**src/rtl/ingress_classifier.sv**
```systemverilog
// Ingress classifier: steers a valid/ready word stream into four FIFOs by class bits,
// through a 2-entry in-order buffer. Optional INGRESS_PARITY_EN adds input parity checking.
module ingress_classifier #(
   parameter int DATA_W    = 10,
   parameter int CLASS_MSB = 9,
   parameter int CNT_W     = 8
) (
   input  logic              clk,
   input  logic              reset,
   input  logic              in_valid,
   input  logic [DATA_W-1:0] in_data,
`ifdef INGRESS_PARITY_EN
   input  logic              in_parity,
   output logic [CNT_W-1:0]  par_err_cnt,
`endif
   output logic              in_ready,
   input  logic              almost_full_P0,
   input  logic              almost_full_P1,
   input  logic              almost_full_P2,
   input  logic              almost_full_P3,
   output logic              push_F0,
   output logic              push_F1,
   output logic              push_F2,
   output logic              push_F3,
   output logic [DATA_W-1:0] fifo_data,
   output logic [CNT_W-1:0]  cnt_F0,
   output logic [CNT_W-1:0]  cnt_F1,
   output logic [CNT_W-1:0]  cnt_F2,
   output logic [CNT_W-1:0]  cnt_F3,
   output logic [CNT_W-1:0]  stall_cnt
);

   typedef enum logic [1:0] {
      ST_EMPTY = 2'd0,
      ST_ONE   = 2'd1,
      ST_FULL  = 2'd2
   } state_t;

   localparam logic [CNT_W-1:0] CNT_MAX = {CNT_W{1'b1}};
   localparam logic [CNT_W-1:0] CNT_ONE = {{(CNT_W-1){1'b0}}, 1'b1};

   // Even parity: the parity bit makes the total count of ones even.
   function automatic logic f_par_ok(input logic [DATA_W-1:0] d, input logic p);
      return ((^d) == p);
   endfunction

   state_t            r_state;
   logic [DATA_W-1:0] r_head;
   logic [DATA_W-1:0] r_skid;
   logic [DATA_W-1:0] r_fifo_data;
   logic [3:0]        r_push;
   logic [CNT_W-1:0]  r_cnt [4];
   logic [CNT_W-1:0]  r_stall;

   logic [3:0]        w_af;
   logic [1:0]        w_cls;
   logic              w_head_vld;
   logic              w_dsp;
   logic              w_hs;
   logic              w_par_ok;
   logic              w_acc;

   assign w_af       = {almost_full_P3, almost_full_P2, almost_full_P1, almost_full_P0};
   assign w_cls      = r_head[CLASS_MSB -: 2];
   assign w_head_vld = (r_state != ST_EMPTY);
   assign w_dsp      = w_head_vld & ~w_af[w_cls];
   assign in_ready   = reset & (r_state != ST_FULL);
   assign w_hs       = in_valid & in_ready;

`ifdef INGRESS_PARITY_EN
   logic [CNT_W-1:0] r_par_err;
   assign w_par_ok    = f_par_ok(in_data, in_parity);
   assign par_err_cnt = r_par_err;

   // Count discarded words with bad parity, saturating.
   always_ff @(posedge clk or negedge reset) begin
      if (!reset) begin
         r_par_err <= {CNT_W{1'b0}};
      end else if (w_hs && !w_par_ok && (r_par_err != CNT_MAX)) begin
         r_par_err <= r_par_err + CNT_ONE;
      end else begin
         r_par_err <= r_par_err;
      end
   end
`else
   assign w_par_ok = 1'b1;
`endif

   assign w_acc = w_hs & w_par_ok;

   // Buffer occupancy FSM with head/skid registers and the registered push outputs.
   always_ff @(posedge clk or negedge reset) begin
      if (!reset) begin
         r_state     <= ST_EMPTY;
         r_head      <= {DATA_W{1'b0}};
         r_skid      <= {DATA_W{1'b0}};
         r_fifo_data <= {DATA_W{1'b0}};
         r_push      <= 4'b0000;
      end else begin
         r_push <= w_dsp ? (4'b0001 << w_cls) : 4'b0000;
         if (w_dsp) begin
            r_fifo_data <= r_head;
         end else begin
            r_fifo_data <= r_fifo_data;
         end
         case (r_state)
            ST_EMPTY: begin
               if (w_acc) begin
                  r_head  <= in_data;
                  r_state <= ST_ONE;
               end else begin
                  r_state <= ST_EMPTY;
               end
            end
            ST_ONE: begin
               if (w_acc && w_dsp) begin
                  r_head  <= in_data;
                  r_state <= ST_ONE;
               end else if (w_acc) begin
                  r_skid  <= in_data;
                  r_state <= ST_FULL;
               end else if (w_dsp) begin
                  r_state <= ST_EMPTY;
               end else begin
                  r_state <= ST_ONE;
               end
            end
            ST_FULL: begin
               if (w_dsp) begin
                  r_head  <= r_skid;
                  r_state <= ST_ONE;
               end else begin
                  r_state <= ST_FULL;
               end
            end
            default: begin
               r_state <= ST_EMPTY;
            end
         endcase
      end
   end

   // Per-class push counters (wrapping) and head-of-line stall counter (saturating).
   always_ff @(posedge clk or negedge reset) begin
      if (!reset) begin
         for (int i = 0; i < 4; i++) begin
            r_cnt[i] <= {CNT_W{1'b0}};
         end
         r_stall <= {CNT_W{1'b0}};
      end else begin
         if (w_dsp) begin
            r_cnt[w_cls] <= r_cnt[w_cls] + CNT_ONE;
         end else begin
            r_cnt[w_cls] <= r_cnt[w_cls];
         end
         if (w_head_vld && !w_dsp && (r_stall != CNT_MAX)) begin
            r_stall <= r_stall + CNT_ONE;
         end else begin
            r_stall <= r_stall;
         end
      end
   end

   assign push_F0   = r_push[0];
   assign push_F1   = r_push[1];
   assign push_F2   = r_push[2];
   assign push_F3   = r_push[3];
   assign fifo_data = r_fifo_data;
   assign cnt_F0    = r_cnt[0];
   assign cnt_F1    = r_cnt[1];
   assign cnt_F2    = r_cnt[2];
   assign cnt_F3    = r_cnt[3];
   assign stall_cnt = r_stall;

endmodule

```
**config.mk**
```make
export PLATFORM = ihp-sg13g2
export DESIGN_NAME = ingress_classifier
export DESIGN_NICKNAME = d
export VERILOG_FILES = /design/src/rtl/ingress_classifier.sv
export SDC_FILE = /design/constraint.sdc
export NUM_CORES = 1
export LEC_CHECK = 0
export BUFFER_PORTS_ARGS = -buffer_cell sg13g2_buf_2
export CAP_MARGIN = 20
export CORE_MARGIN = 20
export CORE_UTILIZATION = 59
export CTS_CLUSTER_DIAMETER = 30
export CTS_CLUSTER_SIZE = 8
export DETAILED_ROUTE_END_ITERATION = 6
export PLACE_DENSITY_LB_ADDON = 0.08
export SYNTH_ARGS = -nofsm -noshare
export SYNTH_HDL_FRONTEND = slang
export SYNTH_SLANG_ARGS = --single-unit
```
**constraint.sdc**
```tcl
create_clock -name clk -period 2.9 [get_ports clk]
set_input_delay 0.58 -clock clk [delete_from_list [all_inputs] [get_ports clk]]
set_output_delay 0.58 -clock clk [all_outputs]
set_load 0.02 [all_outputs]
```
* Word level (Yosys, flattened, before mapping)
Index checks and enable logic that the tools add are counted.
Word-level totals: bits of input ports 17, output and inout port bits 55, register bits 76
Operators by class: bitwise operators 6, magnitude comparators 3, mux-type cells 21, shifts and indexed selects 1, reduce and logical (&&, ||, !) cells 10, add/sub/neg operators 2, equal/unequal tests 7
Operators with widths (number):
- bitwise mux 32 bit | 2
- 2-to-1 mux 32 bit | 1
- 2-to-1 mux 10 bit | 3
- one-hot mux 10 bit (3 select lines) | 1
- 2-to-1 mux 8 bit | 3
- adder 8 x 1 -> 8 bit (second input constant) | 2
- binary-select mux 8 bit (select 2 bit) | 1
- demux 8 bit (select 2 bit) | 1
- inequality test 2 bit (second input constant) | 4
- inequality test 8 bit (second input constant) | 1
- 2-to-1 mux 2 bit | 3
- one-hot mux 2 bit (3 select lines) | 1
- logical AND 1 bit | 4
- 2-to-1 mux 4 bit | 1
- AND reduction 4 bit | 1
- << shifter 1 x 2 -> 4 bit (first input constant) | 1
- bitwise AND 1 bit | 3
- >= comparator 3 bit (second input constant) | 1
- < comparator 2 x 3 -> 1 bit (second input constant) | 1
- < comparator 3 x 1 -> 1 bit (second input constant) | 1
- 2-to-1 mux 1 bit | 3
- inverter 2 -> 3 bit | 1
- AND reduction 3 bit | 1
- nonzero test 3 bit | 1
- other kinds (7) | 8

* Depth between registers and ports, before layout
Gate-level depths: netlist (run 1).
depth in word-level cells 8, gate-level depth with buffers 9

* Worst setup path before layout (run 1)
No wires, ideal clock.
path type input -> register, start point input port almost_full_P2, end point register r_head[8], data arrival time 1.436 ns, cell stages on the path 7, buffers on the path 2, required time 2.778 ns, setup slack 1.342 ns, path through mux2_1 > a221oi_1 > buf_4 > a21oi_1 > o21ai_1 > buf_2 > mux2_1
On the way: longest elaborated chain between the ends 7
RTL lines:
- start, declared | line 19 | input logic almost_full_P2,
- binary-select mux 1 bit (select 2 bit) * | line 66 | assign w_dsp = w_head_vld & ~w_af[w_cls];
- 2-to-1 mux 1 bit (implied by the code) * | line 66
- inverter 1 bit * | line 66
- bitwise AND 1 bit * | line 66
- logical AND 1 bit | line 116 | if (w_acc && w_dsp) begin
- inequality test 2 bit (no source line)
- AND reduction 4 bit (no source line) *
- end signal, assigned | line 109 | r_head <= in_data;
- end signal, assigned | line 117 | r_head <= in_data;
- end signal, assigned | line 130 | r_head <= r_skid;
- end, declared | line 48 | logic [DATA_W-1:0] r_head;
Mark *: on every way between the ends. The rest lies on a longest branch, timed or not. The select of a mux whose other input is x is not followed. A chain may end at the register's enable or synchronous reset.

* Worst setup path in the final report (run 1)
start point register r_head[8], end point register r_cnt (netlist bit cnt_F0[6])
On the way: longest elaborated chain between the ends 7
RTL lines:
- start signal, assigned | line 95 | r_head <= {DATA_W{1'b0}};
- start signal, assigned | line 109
- start signal, assigned | line 117
- inverter 2 -> 3 bit (implied by the code) | line 152, 154
- binary-select mux 8 bit (select 2 bit), or another cell as far along | line 152, 154
- 2-to-1 mux 8 bit (implied by the code) / logical AND 1 bit (equally long branches) | line 152, 154
- 2-to-1 mux 8 bit (implied by the code) | line 152, 154
- adder 8 x 1 -> 8 bit / demux 8 bit (select 2 bit) (equally long branches) | line 152, 154
- bitwise mux 32 bit (on tied branches) | line 152, 154
- 2-to-1 mux 32 bit * | line 151 | if (w_dsp) begin
- end signal, assigned by index | line 147 | r_cnt[i] <= {CNT_W{1'b0}};
- end signal, assigned by index | line 152 | r_cnt[w_cls] <= r_cnt[w_cls] + CNT_ONE;
- end signal, assigned by index | line 154 | r_cnt[w_cls] <= r_cnt[w_cls];
- end, declared | line 52 | logic [CNT_W-1:0] r_cnt [4];
Marked as above.

==> flow_metrics.tcl, run 1 <==
set metrics [dict create \
    first_global_vias 2495 \
    peakVddDrop_mv 5.80 \
    io_buffers 71 \
    final-setup-viol-count 0 \
    rsz0062_at_grt "false" \
    cp-end-kind "flop" \
    synth_area_per_cell_um2 22.5 \
    synthSimpleGateAreaFrac_pct 10.3 \
    instances_no_fill 382 \
    path_class "reg -> reg" \
    dr.first_iter.drc_count 112 \
    clock_latency_ns 0.33 \
    ys_types 29 \
    fanout_violations 1 \
    worstPathMaxFanout 8 \
    setup_slack_ns 0.905 \
    place_ws_ns 0.907 \
    post-dp-hpwl_mm 8.51 \
    antenna_found_initial 0 \
    synth_compound_area_share_pct 6.81 \
    yosys.area.top_type "dfrbpq_1" \
    timing.max_cap.violations 0 \
    post_route_cells_drive_above_1_share_pct 24.6 \
    synthXorXnorAreaFrac_pct 3.25 \
    cts_buffers 17 \
    yosysTopAreaCellShare_pct 59.5 \
    grt_max_degree 17 \
    postCtsSetupRepairBufs 0 \
    fin_setup_tns_ns 0 \
    layout_commonest_cell "dfrbpq_1" \
    use_metal2_pct 19.2 \
    dieArea_mm2 0.0204 \
    status "finished with violations" \
    fmax_mhz 501 \
    power_density_mw_per_mm2 622 \
    p_total_mw 4.56 \
    most-common-layout-cells "dfrbpq_1, buf_2, mux2_1" \
    synth_comb_area_leader "multiplexers" \
    final.setup_skew_ns 0.00524 \
    top_usage_layer "Metal2" \
    gp_congestion 0.508 \
    cts_tree "built" \
    ctsHoldBuffers 0 \
    min_path_type "reg -> reg" \
    cts_htree_levels 4 \
    grt_overflow_total 0 \
    die_y_um 143 \
    cts_sinks 76 \
    power.leakage_nw 221 \
    metal3_usage_pct 11.8 \
    synth_mux_area_share_pct 16.8 \
    placementRows 26 \
    required_ns 3.10 \
    period_share_pct 68.8 \
    relSlewSlack_pct 84.2 \
    grt_pass1_wl_mm 16.7 \
    num_antenna_cells 0 \
    seq_area_frac_synth_pct 59.5 \
    synth-seq-cells 76 \
    ant_nets 0 \
    wl_metal2_mm 6.04 \
    synth_area_leaders "dfrbpq_1, mux2_1, mux4_1, a21oi_1, nor2_1" \
    die_w_um 143 \
    tightest_slew_ns 0.395 \
    crit_arrival_ns 2.20 \
    syn_inst 278 \
    wl_per_cell_um 28.6 \
    cp-start-kind "flop" \
    initial_core_util_pct 62.0 \
    coreArea_mm2 0.0101 \
    yosysWarnings 1 \
    dr_wl_metal3_mm 4.83 \
    finalHoldWorstSlack_ns 0.290 \
    place_inst 361 \
    slew_viol_final 0 \
    clockBufferDepth 2 \
    netlist_area_mm2 0.00626 \
    via_per_inst 6.03 \
    hold_violations 0 \
    ios 72 \
    routed_wl_mm 10.9 \
    synth_nets 295 \
    violations "fanout limit" \
    metal4_usage_pct 0 \
    via_count 2303 \
    layout.nets 397 \
    path_clk_slew_ns 0.03 \
    drc 0 \
    first_pass_iters 4 \
    root_buffer "buf_4" \
    nWellTaps 0 \
    route.metal4.wl_um 67 \
    post_cts_resized 0 \
    fin_crit_ns 2.00 \
    syn2layout_area_growth_pct 17.2 \
    grt_use_total_pct 7.55 \
]
==> power breakdown <==
group          internal (mW)  switching, mW
Clock                  0.419          0.266
Combinational          0.717          0.834
Sequential              2.10          0.228
==> per-layer routing <==
layer	part of all wire, %	up-vias
Metal1	-	1248
Metal2	55	1036
Metal3	44	19
Metal4	0.61	0
Metal5	0	-
==> logic make-up after synthesis <==
logic type,after synthesis
DFF,76
and+or+nand+nor,73
muxes,49
AOI/OAI and AO/OA,45
buffers and inverters,21
xor gates and xnor gates,14
==> state kept, by name, summed over array words and instances (netlist names) <==
signal / count
cnt_F3: 8
fifo_data: 10
r_skid: 10
r_push: 4
r_state: 2
stall_cnt: 8
cnt_F2: 8
r_head: 10
cnt_F1: 8
cnt_F0: 8
==> cells in the mapped netlist <==
master and count:
dfrbpq_1 76, mux2_1 41, a21oi_1 27, nor2_1 25
nand2_1 18, o21ai_1 14, xnor2_1 10, mux4_1 8
nand3_1 8, buf_2 6, inv_1 6, buf_1 5
and2_1 4, xor2_1 4, buf_4 3, nand2b_1 3
nor4_2 3, a21o_1 2, a221oi_1 2, nand4_1 2
nor2_2 2, nor3_1 2, and3_1 1, and4_1 1
buf_16 1, nand2_2 1, nand3b_1 1, nor2b_1 1
or2_1 1
==> worst max-delay path: stages, from the launching register on <==
cell and delay [ns]:
dfrbpq_1 0.31, buf_1 0.23, buf_1 0.28, mux4_1 0.34, nand2_1 0.20, nor3_1 0.16
xnor2_1 0.22, a21oi_1 0.11
==> cell type report <==
type / count / area (um^2)
Sequential cell: 76 / 3720
Fill cell: 458 / 2760
Multi-Input combinational cell: 181 / 2320
Timing Repair Buffer: 98 / 840
Clock buffer: 17 / 392
Inverter: 6 / 32.7
Clock inverter: 4 / 21.8
==> stage by stage <==
| stage | util [%] | area, um^2 |
|---|---|---|
| 4_1_cts | 72.6 | 7330 |
| 3_3_place_gp | 68.5 | 6920 |
| 3_5_place_dp | 68.5 | 6920 |
| 6_report | 72.6 | 7330 |
| 2_1_floorplan | - | 6260 |
| 5_1_grt | 72.6 | 7330 |
==> worst paths after layout <==
| check | from | end | slack [ns] | cells after the start |
|---|---|---|---|---|
| max | r_head[8]$_DFFE_PN0P_ | cnt_F0[6]$_DFFE_PN0P_ | 0.90 | 7 |
| max reg2reg | r_head[8]$_DFFE_PN0P_ | cnt_F0[6]$_DFFE_PN0P_ | 0.90 | 7 |
| max in group asynchronous | reset | stall_cnt[4]$_DFFE_PN0P_ | 1.45 | 5 |
| min reg2reg | stall_cnt[3]$_DFFE_PN0P_ | stall_cnt[3]$_DFFE_PN0P_ | 0.29 | 1 |
| min | stall_cnt[3]$_DFFE_PN0P_ | stall_cnt[3]$_DFFE_PN0P_ | 0.29 | 1 |
| min in group asynchronous | reset | cnt_F2[5]$_DFFE_PN0P_ | 0.51 | 1 |
Note: power is estimated with default switching activity, not from simulation.
==> run 2: changes to the inputs <==
Settings changed: CORE_UTILIZATION 59 to 50.
Clock period 2.9 ns to 1.7 ns, I/O delays scaled along.
==> run 2 against run 1 <==
  * The run still ends with fanout limit unresolved
  * Clock skew down 0.0016 ns
  * Via count up 5.1%
  * Global-route usage down 0.72 points
  * First-iteration DRC count down 4.5%
  * Clock-buffer cell count unchanged
  * Register-to-register slack worse by 0.74 ns
==> flow_metrics.tcl, run 2 (same netlist as run 1, synthesis figures left out) <==
set metrics [dict create \
    dr_wl_metal3_mm 4.77 \
    use_metal2_pct 18.1 \
    stdcell_area_mm2 0.00747 \
    fillCellCount 564 \
    grt_overflow_total 0 \
    clock_latency_ns 0.34 \
    metal4_usage_pct 0.0197 \
    coreArea_mm2 0.0118 \
    placed_area_mm2 0.00701 \
    post_route_cells_drive_above_1_share_pct 24.9 \
    cp-end-kind "flop" \
    dieArea_mm2 0.0231 \
    rsz0062_at_grt "false" \
    finalHoldWorstSlack_ns 0.202 \
    relSlewSlack_pct 85.5 \
    reg2reg_depth 7 \
    place_ws_ns 0.110 \
    post-dp-hpwl_mm 8.59 \
    multi_input_area_mm2 0.00232 \
    routed_wl_mm 11.2 \
    die_y_um 152 \
    violations "fanout limit" \
    via_count 2420 \
    cp_common_cell "buf_1" \
    initial_core_util_pct 53.1 \
    antenna_found_initial 0 \
    clockBufferDepth 2 \
    dr.first_iter.drc_count 107 \
    p_sw_mw 2.30 \
    wl_per_cell_um 28.2 \
    ant_nets 0 \
    path_class "reg -> reg" \
    num_antenna_cells 0 \
    grt_pass1_wl_mm 17.5 \
    cts_htree_levels 4 \
    hold_violations 0 \
    via_per_inst 6.10 \
    crit_arrival_ns 1.75 \
    route.metal4.wl_um 156 \
    slew_viol_final 0 \
    fin_crit_ns 1.54 \
    crit_slowest_cell "nand3b_1" \
    setup_slack_ns 0.162 \
    power.leakage_nw 322 \
    grt_max_degree 17 \
    cts_buffers 17 \
    status "finished with violations" \
    fanout_violations 1 \
    timing.rr.start "r_head[8]$_DFFE_PN0P_" \
    cp_cell_sequence "buf_1 > nand3b_1 > nand2_2 > buf_1 > buf_1 > a21oi_1 > o21ai_1" \
    layout_commonest_cell "dfrbpq_1" \
    regArea_mm2 0.00372 \
    peakVddDrop_mv 11.9 \
    fmax_mhz 650 \
    io_buffers 71 \
    tightest_slew_ns 0.363 \
    hp-start "in_data[6]" \
    final-setup-viol-count 0 \
    required_ns 1.91 \
    grt_use_total_pct 6.83 \
    drc 0 \
    most-common-layout-cells "dfrbpq_1, buf_2, mux2_1" \
    internal_power_mw 5.57 \
    combinationalPowerShare_pct 34.7 \
    cts_sinks 76 \
    min_to "r_skid[6]$_DFFE_PN0P_" \
    post_cts_resized 0 \
    ctsHoldBuffers 0 \
    top_usage_layer "Metal2" \
    timing.max_cap.violations 0 \
    min_path_type "in -> reg" \
    worstPathMaxFanout 8 \
    ios 72 \
    root_buffer "buf_4" \
    r2r-end "cnt_F2[0]$_DFFE_PN0P_" \
    cts_tree "built" \
    placementRows 28 \
    syn2layout_area_growth_pct 19.4 \
    hold_path_depth 2 \
    slowest_delay_ns 0.26 \
    final.setup_skew_ns 0.00368 \
    first_pass_iters 4 \
    r2r_setup_slack_ns 0.16 \
    first_global_vias 2566 \
    p_total_mw 7.87 \
    metal3_usage_pct 10.2 \
    gp_congestion 0.516 \
    fin_setup_tns_ns 0 \
    p_seq_share_pct 50.4 \
    period_share_pct 90.5 \
    power_density_mw_per_mm2 1050 \
    die_w_um 152 \
    switching_share_pct 29.2 \
    wl_metal2_mm 6.27 \
    cp-start-kind "flop" \
    layout.nets 412 \
    path_clk_slew_ns 0.03 \
    p_clk_share_pct 14.9 \
    nWellTaps 0 \
]
==> run 2: cell count changes in the layout (fill, tap and decap cells not counted), sizes merged <==
cell	previous run	this run
buf	115	130
==> run 2: what timing repair did <==
item                                    CTS  global route
endpoints found under the setup margin    0             5
endpoints found under the hold margin     0             0
setup buffers                             0             5
==> run 2: final cells by class <==
class                      instances  share of cell area, %
clock buffer                      17                   5.25
clock inverter                     4                  0.291
inverter                           6                  0.437
multi-input combinational        181                   31.1
sequential                        76                   49.8
timing repair buffer             113                   13.1
==> run 2: layer usage <==
metal	up-vias	share of wire, %
Metal1	1288	-
Metal2	1098	56
Metal3	34	43
Metal4	0	1.4
Metal5	-	0
==> run 2: through the flow <==
stage	utilization, %	instances
floorplan	-	278
global placement	59.5	371
detailed placement	59.5	371
CTS	63.0	392
global route	63.4	397
finish	63.4	397
==> run 2: worst max path at each step <==
stage / from / end / slack [ns] / depth (start not counted)
after CTS: r_head[8]$_DFFE_PN0P_ / r_skid[1]$_DFFE_PN0P_ / 0.13 / 6
after global routing: r_head[8]$_DFFE_PN0P_ / cnt_F2[0]$_DFFE_PN0P_ / 0.007 / 7
after global placement: almost_full_P2 / r_head[9]$_DFFE_PN0P_ / 0.11 / 8
after floorplan: r_head[8]$_DFFE_PN0P_ / r_head[8]$_DFFE_PN0P_ / 0.37 / 8
final: r_head[8]$_DFFE_PN0P_ / cnt_F2[0]$_DFFE_PN0P_ / 0.16 / 7
after detailed placement: almost_full_P2 / r_head[9]$_DFFE_PN0P_ / 0.11 / 8
==> run 2: power by group through the flow <==
stage	clock network [mW]	logic (mW)	registers, mW
6_report	1.17	2.73	3.96
5_1_grt	1.26	2.99	4.04
4_1_cts	1.20	2.76	3.98
3_5_place_dp	0	2.74	4.00
3_3_place_gp	0	2.70	3.99
2_1_floorplan	0	1.65	4.19
==> run 2: critical path, delay by kind of cell (launching register included) <==
family | cells | cell delay, ns
AO/OA/AOI/OAI | 2 | 0.19
buffers and inverters | 3 | 0.62
flip-flops | 1 | 0.24
AND/OR/NAND/NOR | 2 | 0.35
==> run 3: changes to the inputs <==
Settings changed: CORE_MARGIN 20 to 17, REMOVE_ABC_BUFFERS from default to 1.
==> run 3 against run 2 <==
  * The flow still finishes with violations (fanout limit)
  * First-iteration DRC count shrank 27%
  * Core utilization shrank 2.3 points
  * Sequential power about the same
  * Via count fell by 0.17%
  * Design area shrank 0.22%
  * Register-to-register slack gained 0.03 ns
  * Critical endpoint is now r_head[8]$_DFFE_PN0P_
  * Clock power hardly changed
  * Global-route usage rose by 0.33 points
==> flow_metrics.tcl, run 3 (same netlist as run 1, synthesis figures left out) <==
set metrics [dict create \
    status "finished with violations" \
    violations "fanout limit" \
    finalHoldWorstSlack_ns 0.208 \
    period_share_pct 88.5 \
    grt_max_degree 17 \
    crit_cells 8 \
    antenna_found_initial 0 \
    clock_latency_ns 0.33 \
    peakVddDrop_mv 10.1 \
    ant_nets 0 \
    tightest_slew_ns 0.404 \
    path_class "reg -> reg" \
    routed_wl_mm 10.7 \
    ctsHoldBuffers 0 \
    switching_share_pct 28.8 \
    gp_congestion 0.478 \
    final_core_util_pct 61.1 \
    min_path_type "in -> reg" \
    crit_slowest_cell "dfrbpq_1" \
    first_global_vias 2561 \
    most-common-layout-cells "dfrbpq_1, buf_2, mux2_1" \
    p_seq_share_pct 50.7 \
    p_sw_mw 2.25 \
    post_route_cells_drive_above_1_share_pct 25.1 \
    fin_crit_ns 1.50 \
    placementRows 29 \
    grt_pass1_wl_mm 17.0 \
    postCtsSetupRepairBufs 0 \
    cp_num_buf_inv 3 \
    internal_power_mw 5.57 \
    power.leakage_nw 346 \
    timing.max_cap.violations 0 \
    p_clk_share_pct 14.9 \
    cp-start-kind "flop" \
    post_cts_resized 0 \
    cts_buffers 17 \
    rsz0062_at_grt "false" \
    hold_path_depth 2 \
    cp_cell_sequence "buf_1 > nand3b_1 > buf_1 > and2_1 > a21oi_1 > o21ai_1 > buf_1 > mux2_1" \
    multi_input_area_mm2 0.00232 \
    reg2reg_depth 8 \
    dieArea_mm2 0.0213 \
    required_ns 1.91 \
    crit_arrival_ns 1.72 \
    slew_viol_final 0 \
    fanout_violations 1 \
    layout.nets 409 \
    regArea_mm2 0.00372 \
    p_total_mw 7.82 \
    clockBufferDepth 2 \
    final.setup_skew_ns 0.00547 \
    layout_commonest_cell "dfrbpq_1" \
    relSlewSlack_pct 83.9 \
    combinationalPowerShare_pct 34.4 \
    worstPathMaxFanout 7 \
    via_per_inst 6.13 \
    cts_sinks 76 \
    wl_per_cell_um 27.2 \
    grt_use_total_pct 7.17 \
    nWellTaps 0 \
    grt_overflow_total 0 \
    coreArea_mm2 0.0122 \
    path_clk_slew_ns 0.03 \
    syn2layout_area_growth_pct 19.1 \
    final-setup-viol-count 0 \
    fmax_mhz 665 \
    initial_core_util_pct 51.3 \
    fillCellCount 621 \
    drc 0 \
    first_pass_iters 4 \
    cpLargestDelayFamily "buffers and inverters" \
    die_w_um 146 \
    die_y_um 146 \
    via_count 2416 \
    root_buffer "buf_4" \
    ios 72 \
    post-dp-hpwl_mm 8.33 \
    cts_htree_levels 4 \
    slowest_delay_ns 0.23 \
    hold_violations 0 \
    power_density_mw_per_mm2 1050 \
    cts_tree "built" \
    dr.first_iter.drc_count 78 \
    io_buffers 71 \
    cp_common_cell "buf_1" \
    num_antenna_cells 0 \
    cp-end-kind "flop" \
]
[run 3: power by group through the flow]
stage               clock network, mW  registers (mW)  logic, mW
global route                     1.26            4.06       2.97
detailed placement                  0            4.00       2.73
CTS                              1.19            3.98       2.74
global placement                    0            3.99       2.70
floorplan                           0            4.27       1.46
finish                           1.17            3.96       2.69
[run 3: layout make-up]
type                    count  area share, %
flip-flops and latches     76           50.0
inverters                   6          0.438
clock buffers              17           5.26
repair buffers            110           12.9
multi-input cells         181           31.2
clock inverters             4          0.292
[run 3: final timing paths]
path / startpoint / endpoint / slack [ns]
worst max-delay path: r_head[8]$_DFFE_PN0P_ / r_head[8]$_DFFE_PN0P_ / 0.20
min in group asynchronous: reset / r_skid[1]$_DFFE_PN0P_ / 0.22
max in group asynchronous: reset / cnt_F2[3]$_DFFE_PN0P_ / 0.73
worst max register to register: r_head[8]$_DFFE_PN0P_ / r_head[8]$_DFFE_PN0P_ / 0.20
worst min-delay path: in_data[0] / r_skid[0]$_DFFE_PN0P_ / 0.21
worst min register to register: stall_cnt[3]$_DFFE_PN0P_ / stall_cnt[3]$_DFFE_PN0P_ / 0.29
[run 3: metrics by stage]
step	instances	TNS (ns)	instance area, um^2	worst slack [ns]
after global routing	394	0	7450	0.0652
after floorplan	263	-9.38	6080	-0.366
after detailed placement	373	0	7040	0.113
after global placement	373	0	7040	0.118
final	394	0	7450	0.195
after CTS	394	0	7450	0.190
[run 3: metal layers]
metal / track usage (%) / wire, um
Metal3: 11.7 / 4990
Metal5: 0 / 27
Metal2: 17.5 / 5560
Metal4: 0.152 / 135
